File: src/rtl/controle_multiciclo.sv
// Multicycle control FSM for the nRisc core: BOOT/FETCH/DECODE/EXEC/MEM/WB sequencing with a
// memory-ready handshake and timeout, terminal HALT/ERR states and a retired-instruction counter.
module controle_multiciclo #(
  parameter int OPW         = 3,
  parameter int MEM_TIMEOUT = 15,
  parameter int CNT_W       = 16
) (
  input  logic             clk,
  input  logic             rst_n,
  input  logic [OPW-1:0]   instr_op,
  input  logic             zero,
  input  logic             mem_ready,
  output logic             pc_write,
  output logic             ir_write,
  output logic             jump,
  output logic             branch,
  output logic             ler_mem,
  output logic             escreve_mem,
  output logic             op_ula,
  output logic             memto_reg,
  output logic             defi,
  output logic             ula_src,
  output logic             escreve_reg,
  output logic             halted,
  output logic             illegal,
  output logic             timeout,
  output logic [2:0]       state_o,
  output logic [CNT_W-1:0] instr_count
);

  typedef enum logic [2:0] {
    S_BOOT   = 3'd0,
    S_FETCH  = 3'd1,
    S_DECODE = 3'd2,
    S_EXEC   = 3'd3,
    S_MEM    = 3'd4,
    S_WB     = 3'd5,
    S_HALT   = 3'd6,
    S_ERR    = 3'd7
  } state_e;

  localparam logic [2:0] OP_DEFI = 3'b000;
  localparam logic [2:0] OP_BEQ  = 3'b001;
  localparam logic [2:0] OP_LW   = 3'b010;
  localparam logic [2:0] OP_SW   = 3'b011;
  localparam logic [2:0] OP_MUL  = 3'b100;
  localparam logic [2:0] OP_SUBI = 3'b101;
  localparam logic [2:0] OP_J    = 3'b110;
  localparam logic [2:0] OP_HALT = 3'b111;

  localparam int WAIT_W = (MEM_TIMEOUT < 1) ? 1 : $clog2(MEM_TIMEOUT + 1);

  state_e           state_q;
  logic [2:0]       op_q;
  logic [WAIT_W-1:0] wait_cnt_q;
  logic [CNT_W-1:0] instr_count_q;
  logic             illegal_q;
  logic             timeout_q;

  // Opcode bits above [2:0] only exist for wider IR encodings; any set bit is illegal.
  logic op_upper_nz;
  if (OPW > 3) begin : g_upper
    assign op_upper_nz = |instr_op[OPW-1:3];
  end else begin : g_no_upper
    assign op_upper_nz = 1'b0;
  end

  logic tmo_hit;
  assign tmo_hit = (MEM_TIMEOUT != 0) && !mem_ready &&
                   (wait_cnt_q == WAIT_W'(MEM_TIMEOUT));

  function automatic logic [CNT_W-1:0] sat_inc(input logic [CNT_W-1:0] v);
    return (v == '1) ? v : v + CNT_W'(1);
  endfunction

  // NOTE: all state updates use non-blocking assignments so every register samples pre-edge values.
  always_ff @(posedge clk or negedge rst_n) begin
    if (!rst_n) begin
      state_q       <= S_BOOT;
      op_q          <= '0;
      wait_cnt_q    <= '0;
      instr_count_q <= '0;
      illegal_q     <= 1'b0;
      timeout_q     <= 1'b0;
    end else begin
      case (state_q)
        S_BOOT: begin
          state_q    <= S_FETCH;
          wait_cnt_q <= '0;
        end
        S_FETCH: begin
          if (mem_ready) begin
            state_q    <= S_DECODE;
            wait_cnt_q <= '0;
          end else if (tmo_hit) begin
            state_q   <= S_ERR;
            timeout_q <= 1'b1;
          end else if (MEM_TIMEOUT != 0) begin
            wait_cnt_q <= wait_cnt_q + WAIT_W'(1);
          end
        end
        S_DECODE: begin
          op_q <= instr_op[2:0];
          if (instr_op[2:0] == OP_HALT && !op_upper_nz) begin
            state_q <= S_HALT;
          end else if (op_upper_nz) begin
            state_q   <= S_ERR;
            illegal_q <= 1'b1;
          end else begin
            state_q <= S_EXEC;
          end
        end
        S_EXEC: begin
          wait_cnt_q <= '0;
          case (op_q)
            OP_LW, OP_SW:    state_q <= S_MEM;
            OP_MUL, OP_SUBI: state_q <= S_WB;
            default: begin
              state_q       <= S_FETCH;
              instr_count_q <= sat_inc(instr_count_q);
            end
          endcase
        end
        S_MEM: begin
          if (mem_ready) begin
            wait_cnt_q <= '0;
            if (op_q == OP_LW) begin
              state_q <= S_WB;
            end else begin
              state_q       <= S_FETCH;
              instr_count_q <= sat_inc(instr_count_q);
            end
          end else if (tmo_hit) begin
            state_q   <= S_ERR;
            timeout_q <= 1'b1;
          end else if (MEM_TIMEOUT != 0) begin
            wait_cnt_q <= wait_cnt_q + WAIT_W'(1);
          end
        end
        S_WB: begin
          state_q       <= S_FETCH;
          wait_cnt_q    <= '0;
          instr_count_q <= sat_inc(instr_count_q);
        end
        default: ;
      endcase
    end
  end

  // Strobes are Moore on state/op, except the FETCH handshake and the beq condition.
  always_comb begin
    // NOTE: every output gets a default first so no path through the case infers a latch.
    pc_write    = 1'b0;
    ir_write    = 1'b0;
    jump        = 1'b0;
    branch      = 1'b0;
    ler_mem     = 1'b0;
    escreve_mem = 1'b0;
    op_ula      = 1'b0;
    memto_reg   = 1'b0;
    defi        = 1'b0;
    ula_src     = 1'b0;
    escreve_reg = 1'b0;
    case (state_q)
      S_FETCH: begin
        ler_mem  = 1'b1;
        ir_write = mem_ready;
        pc_write = mem_ready;
      end
      S_EXEC: begin
        case (op_q)
          OP_DEFI: begin
            defi        = 1'b1;
            escreve_reg = 1'b1;
          end
          OP_BEQ: begin
            ula_src  = 1'b1;
            branch   = 1'b1;
            pc_write = zero;
          end
          OP_MUL: begin
            op_ula  = 1'b1;
            ula_src = 1'b1;
          end
          OP_J: begin
            jump     = 1'b1;
            pc_write = 1'b1;
          end
          default: ;
        endcase
      end
      S_MEM: begin
        ler_mem     = (op_q == OP_LW);
        escreve_mem = (op_q == OP_SW);
      end
      S_WB: begin
        escreve_reg = 1'b1;
        memto_reg   = (op_q == OP_LW);
        op_ula      = (op_q == OP_MUL);
        ula_src     = (op_q == OP_MUL);
      end
      default: ;
    endcase
  end

  assign halted      = (state_q == S_HALT);
  assign illegal     = illegal_q;
  assign timeout     = timeout_q;
  assign state_o     = state_q;
  assign instr_count = instr_count_q;

endmodule
File: config.mk
export PLATFORM = ihp-sg13g2
export DESIGN_NAME = controle_multiciclo
export DESIGN_NICKNAME = d
export VERILOG_FILES = /design/src/rtl/controle_multiciclo.sv
export SDC_FILE = /design/constraint.sdc
export NUM_CORES = 1
export LEC_CHECK = 0
export ABC_AREA = 1
export BUFFER_PORTS_ARGS = -buffer_cell sg13g2_buf_2
export CAP_MARGIN = 20
export CORE_MARGIN = 22
export CORE_UTILIZATION = 42
export CTS_CLUSTER_SIZE = 6
export DETAILED_ROUTE_END_ITERATION = 12
export PLACE_DENSITY_LB_ADDON = 0.3
export SETUP_SLACK_MARGIN = 0.15
export SLEW_MARGIN = 20
export SYNTH_ARGS = -nofsm -noshare
export SYNTH_HDL_FRONTEND = slang
export SYNTH_SLANG_ARGS = --single-unit
File: constraint.sdc
create_clock -name clk -period 2.12 [get_ports clk]
set_input_delay 0.636 -clock clk [delete_from_list [all_inputs] [get_ports clk]]
set_output_delay 0.636 -clock clk [all_outputs]
set_load 0.01 [all_outputs]
## Word level (Yosys, flattened, before mapping)

Cells that the tools add are included.

| operators by class | value |
|---|---|
| reductions and logical operators | 17 |
| equality and inequality tests | 19 |
| bitwise operators | 1 |
| add/subtract/negate cells | 2 |
| mux-type cells | 32 |

Operators with widths:

| operator | count |
|---|---|
| 2-to-1 mux 16 bit | 4 |
| case mux 16 bit (3 select lines) | 1 |
| equality test 3 bit (second input constant) | 7 |
| adder 16 x 1 -> 16 bit (second input constant) | 1 |
| equality test 16 bit (second input constant) | 1 |
| 2-to-1 mux 3 bit | 5 |
| case mux 3 bit (5 select lines) | 1 |
| equality test 3 x 2 -> 1 bit (second input constant) | 4 |
| case mux 1 bit (2 select lines) | 6 |
| 2-to-1 mux 1 bit | 11 |
| OR reduction 2 bit | 5 |
| 2-to-1 mux 4 bit | 2 |
| case mux 4 bit (2 select lines) | 1 |
| equality test 3 x 1 -> 1 bit (second input constant) | 2 |
| zero test 3 bit | 2 |
| inequality test 2 bit (second input constant) | 3 |
| case mux 3 bit (2 select lines) | 1 |
| nonzero test 5 bit | 1 |
| adder 4 x 1 -> 4 bit (second input constant) | 1 |
| equality test 4 bit (second input constant) | 1 |
| AND reduction 4 bit | 1 |
| OR reduction 4 bit | 1 |
| inequality test 3 bit (second input constant) | 1 |
| AND reduction 3 bit | 1 |
| other kinds (7) | 7 |

| word-level totals | value |
|---|---|
| output and inout bits | 33 |
| input port bits | 7 |
| logic and storage cells | 76 |
| flip-flop bits (word level) | 27 |

## Depth between registers and ports, before layout

Gate-level depths: netlist of the first run.

| depth | value |
|---|---|
| depth in word-level cells | 5 |
| depth in mapped cells | 11 |
| gate-level depth less buffers | 11 |

## Least setup slack after synthesis of the first run

No wires, ideal clock.

| path | value |
|---|---|
| path kind | register -> output |
| start point | reg state_q[0], in the netlist state_o[0] |
| end point | out pc_write |
| data required time | 1,484 ps |
| arrival | 1,092 ps |
| buffers on the path | 0 |
| stages on the path, launching flop included | 9 |
| setup slack | 392 ps |
| path through | dfrbpq_1 > inv_1 > nor2_1 > inv_1 > nor2_1 > inv_1 > nor4_1 > a21oi_1 > nand2b_1 |

| between the ends | value |
|---|---|
| cells in the longest elaborated chain, start to end | 2 |
| elaborated cells between the ends (all ways) | 3 |
| those cells by class | eq/ne: 2; mux: 1 |

Ends and longest elaborated chain:

| what | RTL line | RTL |
|---|---|---|
| from (decl) | 53 | `state_e state_q;` |
| from (signal assigned) | 79 | `state_q <= S_BOOT;` |
| from (signal assigned) | 88 | `state_q <= S_FETCH;` |
| from (signal assigned) | 93 | `state_q <= S_DECODE;` |
| equality test 3 x 2 -> 1 bit / equality test 3 x 1 -> 1 bit (equally long branches) | 164 | `case (state_q)` |
| case mux 1 bit (2 select lines) * | 164 |  |
| to (decl) | 13 | `output logic pc_write,` |

Mark *: on every way between the ends. The rest lies on a longest branch, timed or not.

## Final worst setup path of the first run

Same ends and word-level chain as after synthesis.

==> impl_metrics.env, run 1 <==
export IMPL_drt_total_wl_mm=4.979
export IMPL_syn_area_um2=2713
export IMPL_syn_num_nets=191
export IMPL_layout_drive_gt1_share=0.2361
export IMPL_seqPwrFrac=0.761
export IMPL_p_leak_nw=213.1
export IMPL_cts_max_level=2
export IMPL_fp_dieH_um=124.4
export IMPL_hold_viol_final=0
export IMPL_diodes=0
export IMPL_postCtsHoldBufs=0
export IMPL_powerDensity_nw_per_um2=272.5
export IMPL_max_cap_viol_count=0
export IMPL_avgSynthCellArea_um2=14.74
export IMPL_clkTransAtPathRegs_ns=0.05
export IMPL_cp_end_kind="output port"
export IMPL_p_switching_uw=112.0
export IMPL_tightest_slew_ns=0.3741
export IMPL_netlist_instances=184
export IMPL_nFillCells=387
export IMPL_die_w_um=124.4
export IMPL_arrival_ns=1.18
export IMPL_hp_class="flop to flop"
export IMPL_grt_overflow_total=0
export IMPL_placed_cells=226
export IMPL_pwr_share_comb=0.017
export IMPL_syn_to_final_growth_pct=16.52
export IMPL_period_share=0.8584
export IMPL_core_area_um2=6363
export IMPL_nets=241
export IMPL_setup_viol=0
export IMPL_vias_per_cell=5.472
export IMPL_rsz0062_at_grt="no"
export IMPL_ys_seq_area_frac=0.4876
export IMPL_drc_errors=0
export IMPL_grt_pass1_vias=1287
export IMPL_cts_tree="done"
export IMPL_clock_latency_ns=0.19
export IMPL_drt_iter0_drc=83
export IMPL_start_util=0.4263
export IMPL_clock_sinks=27
export IMPL_rows=21
export IMPL_place_hpwl_mm=4.018
export IMPL_ir_worst_vdd_uv=3630
export IMPL_cp_data_required_time_ns=1.48
export IMPL_dr_pass1_iters=4
export IMPL_wl_per_cell_um=21.37
export IMPL_startpoint_type="flop"
export IMPL_fin_crit_ns=1.820
export IMPL_grt_usage=0.04734
export IMPL_fin_worst_skew_ns=0.004027
export IMPL_gp_congestion=0.4899
export IMPL_yosysWarnings=1
export IMPL_synth_cell_types=25
export IMPL_dr_total_vias=1275
export IMPL_grt_pass1_wl_mm=8.049
export IMPL_crit_fanout=5
export IMPL_pin_count=40
export IMPL_setup_tns_ns=0
export IMPL_internal_power_uw=749.1
export IMPL_cts_buffers=5
export IMPL_ys_ff_latch=27
export IMPL_cts_root_buffer_cell="buf_4"
export IMPL_fin_ws_ns=0.3001
export IMPL_synthFlopType="dfrbpq_1"
export IMPL_hold_path_cell_count=1
export IMPL_grt_max_degree=9
export IMPL_ff2ff_path_depth=11
export IMPL_clock_path_buffers=2
export IMPL_fin_cells=233
export IMPL_pre_cts_ws_ns=0.3149
export IMPL_relSlewSlack=0.8508
export IMPL_netSwitchingFraction=0.1300
export IMPL_antenna_found_initial=0
export IMPL_port_buffers=38
export IMPL_die_area_um2=15470
export IMPL_taps=0
export IMPL_design_power_total_uw=861.3
export IMPL_critPathKind="flop to output port"
export IMPL_status="complete, no violations"
export IMPL_drv_fanout=0
export IMPL_ant_nets=0
export IMPL_timing_fmax_mhz=549.5
export IMPL_slew_viol_final=0
export IMPL_p_clk_frac=0.222
-- layout make-up --
class	count	area [um2]	share of cell area
Sequential cell	27	1323	0.4185
Multi-Input combinational cell	127	1203	0.3806
Timing Repair Buffer	46	402.8	0.1274
Inverter	26	147.0	0.04650
Clock buffer	5	72.58	0.02296
Tie cell	1	7.258	0.002296
Clock inverter	1	5.443	0.001722
-- per-layer routing --
layer   wire, um  GRT usage  up-vias
Metal2      3003     0.1295      539
Metal4        79          0        0
Metal1         -          -      717
Metal5         0          0        -
Metal3      1895    0.06780       19
-- critical path: stages, from the launching register on --
cell and delay, ns:
dfrbpq_1 0.22, inv_1 0.08, nor2_2 0.10, inv_2 0.06, nor2_2 0.08, inv_2 0.06
nor4_2 0.16, a21oi_1 0.09, nand2b_1 0.05, buf_2 0.08
-- sequential cells by signal, indices dropped and copies added, names as in the netlist --
register / count
instr_count: 16
op_q: 3
state_o: 3
timeout: 1
wait_cnt_q: 4
-- power groups by stage --
stage	combinational (mW)	sequential, mW	clock (mW)
5_1_grt	0.0165	0.655	0.214
4_1_cts	0.0149	0.655	0.199
6_report	0.0146	0.656	0.191
3_5_place_dp	0.0147	0.665	0
3_3_place_gp	0.0147	0.665	0
2_1_floorplan	0.00235	0.665	0
-- cell usage after synthesis, drive strengths merged (2+ instances only) --
cell type  number  share of area
buf             3          0.020
nand2b          4          0.013
and2            2         0.0067
xor2            3          0.016
nor2b           5          0.017
nor4            5          0.020
a21oi           8          0.027
inv            26          0.053
a22oi           2         0.0080
dfrbpq         27           0.49
nand4           2         0.0080
nor3           11          0.045
o21ai          21          0.070
xnor2           9          0.048
nand3           3          0.010
nand2          30          0.084
nor2           19          0.051
-- cell usage in the layout (no fill, tap or decap), types with 3 or more instances in the layout --
master,n
a21oi_1,8
buf_1,8
buf_2,38
buf_4,5
dfrbpq_1,27
inv_1,24
inv_2,3
nand2_1,27
nand2_2,3
nand2b_1,4
nand3_1,3
nor2_1,17
nor2b_1,5
nor3_1,8
nor3_2,3
nor4_1,4
o21ai_1,21
xnor2_1,9
xor2_1,3
-- kinds of logic after synthesis --
| family | synth area share |
|---|---|
| simple gates | 0.2676 |
| flops | 0.4876 |
| xor+xnor | 0.06422 |
| compound gates | 0.1050 |
| other cells | 0.002676 |
| buf+inv | 0.07291 |
-- what timing repair did --
item | 4_1_cts | 5_1_grt
setup buffers | 0 | 1
gates resized for setup | 1 | 4
pin swaps | 0 | 1
setup endpoints to repair | 2 | 5
-- per-stage QoR --
step | hold slack [ns] | instance area, um2 | utilization
6_report | 0.2835 | 3161 | 0.4967
4_1_cts | 0.2880 | 3143 | 0.4939
3_5_place_dp | 0.2747 | 3054 | 0.4799
3_3_place_gp | 0.2726 | 3054 | 0.4799
5_1_grt | 0.3101 | 3161 | 0.4967
2_1_floorplan | 0.2716 | 2713 | -
-- path summary, 6_finish.rpt --
kind | start | to | slack, ns
setup / recovery | state_o[0] | pc_write | 0.30
hold / removal | timeout | timeout | 0.28
setup reg to reg | instr_count[0] | instr_count[6] | 0.36
hold reg to reg | timeout | timeout | 0.28
max in group asynchronous | rst_n | instr_count[4] | 1.03
min in group asynchronous | rst_n | instr_count[9] | 0.67
Note: power is estimated with default switching activity, not from simulation.
==> inputs of run 2 (changes only) <==
- CTS_BUF_LIST: unset -> sg13g2_buf_16
- SETUP_SLACK_MARGIN: 0.15 -> unset
==> impl_metrics.env, run 2 (synthesis results as in run 1) <==
export IMPL_status="complete, no violations"
export IMPL_final_common_cell="buf_2"
export IMPL_mostFrequentLayoutCells="buf_2, nand2_1, dfrbpq_1"
export IMPL_setup_tns_ns=0
export IMPL_antenna_found_initial=0
export IMPL_grt_max_degree=9
export IMPL_register_area_um2=1323
export IMPL_cp_common_cell="inv_1"
export IMPL_start_util=0.4263
export IMPL_rsz0062_at_grt="no"
export IMPL_layout_drive_gt1_share=0.2198
export IMPL_cp_slowest_cell="dfrbpq_1"
export IMPL_reg2reg_slack_ns=0.38
export IMPL_fin_crit_ns=1.897
export IMPL_critPathBufInv=4
export IMPL_fin_worst_skew_ns=0.0005900
export IMPL_die_w_um=124.4
export IMPL_cts_max_level=2
export IMPL_slowest_delay_ns=0.21
export IMPL_clock_sinks=27
export IMPL_setup_viol=0
export IMPL_fp_dieH_um=124.4
export IMPL_critical_path_top_delay_family="simple AND/OR/NAND/NOR gates"
export IMPL_clkTransAtPathRegs_ns=0.02
export IMPL_wl_per_cell_um=21.17
export IMPL_timing_fmax_mhz=527.1
export IMPL_relSlewSlack=0.8488
export IMPL_clock_path_buffers=2
export IMPL_startpoint_type="flop"
export IMPL_design_power_total_mw=1.156
export IMPL_dr_pass1_iters=4
export IMPL_max_cap_viol_count=0
export IMPL_crit_fanout=5
export IMPL_fin_area_um2=3297
export IMPL_ir_worst_vdd_uv=3443
export IMPL_port_buffers=38
export IMPL_nets=240
export IMPL_critPathKind="flop to output port"
export IMPL_tightest_slew_ns=0.3792
export IMPL_place_hpwl_mm=4.018
export IMPL_path_cells="inv_1 > nor2_1 > inv_1 > nor2_1 > inv_1 > nor4_2 > a21oi_1 > nand2b_1 > buf_2"
export IMPL_arrival_ns=1.26
export IMPL_syn_to_final_growth_pct=21.54
export IMPL_drt_total_wl_mm=4.911
export IMPL_largest_reg_flops=16
export IMPL_grt_pass1_vias=1287
export IMPL_nFillCells=372
export IMPL_slew_viol_final=0
export IMPL_rows=21
export IMPL_cts_setup_buffers=0
export IMPL_ant_nets=0
export IMPL_drt_iter0_drc=76
export IMPL_drv_fanout=0
export IMPL_grt_pass1_wl_mm=7.977
export IMPL_grt_usage=0.04681
export IMPL_period_share=0.8950
export IMPL_placed_area_um2=3054
export IMPL_pre_cts_ws_ns=0.3149
export IMPL_cts_root_buffer_cell="buf_16"
export IMPL_gp_congestion=0.4899
export IMPL_hp_class="flop to flop"
export IMPL_cp_data_required_time_ns=1.48
export IMPL_fin_cells=232
export IMPL_hold_viol_final=0
export IMPL_vias_per_cell=5.427
export IMPL_pin_count=40
export IMPL_multi_input_area_um2=1196
export IMPL_die_area_um2=15470
export IMPL_taps=0
export IMPL_diodes=0
export IMPL_core_area_um2=6363
export IMPL_fin_util=0.5181
export IMPL_cp_end_kind="output port"
export IMPL_drc_errors=0
export IMPL_dr_total_vias=1259
export IMPL_p_leak_nw=210.4
export IMPL_grt_overflow_total=0
export IMPL_clock_latency_ns=0.13
export IMPL_cts_tree="done"
export IMPL_holdWs_ns=0.2766
export IMPL_placed_cells=226
export IMPL_powerDensity_nw_per_um2=350.6
export IMPL_cts_buffers=5
export IMPL_fin_ws_ns=0.2227
==> run 2: timing repair <==
item,CTS,global route
setup endpoints to repair,0,1
gates resized for setup,0,1
hold buffers,0,0
==> run 2: final timing paths <==
check                                from               to  cells after the start
setup / recovery               state_o[0]         pc_write                      9
hold / removal                    timeout          timeout                      1
setup reg to reg           instr_count[0]  instr_count[10]                     11
hold reg to reg                   timeout          timeout                      1
max in group asynchronous           rst_n    wait_cnt_q[3]                      3
min in group asynchronous           rst_n   instr_count[9]                      1
==> run 2: routing by layer <==
metal | track usage | wire length, um | up-vias
Metal5 | 0 | 0 | -
Metal4 | 0 | 6 | 0
Metal3 | 0.06848 | 1916 | 6
Metal2 | 0.1262 | 2988 | 540
Metal1 | - | - | 713
==> run 2: cell type report <==
cell class | count | share of cell area
tie | 1 | 0.002201
multi-input combinational | 127 | 0.3627
clock buffer | 5 | 0.06879
inverter | 26 | 0.04348
sequential | 27 | 0.4012
timing repair buffer | 45 | 0.1200
clock inverter | 1 | 0.001651
==> run 2: report_power, final <==
| part | internal (mW) | total (mW) | switching [mW] |
|---|---|---|---|
| Combinational | 0.00472 | 0.0145 | 0.00980 |
| Sequential | 0.660 | 0.660 | 0 |
| Clock | 0.345 | 0.481 | 0.137 |
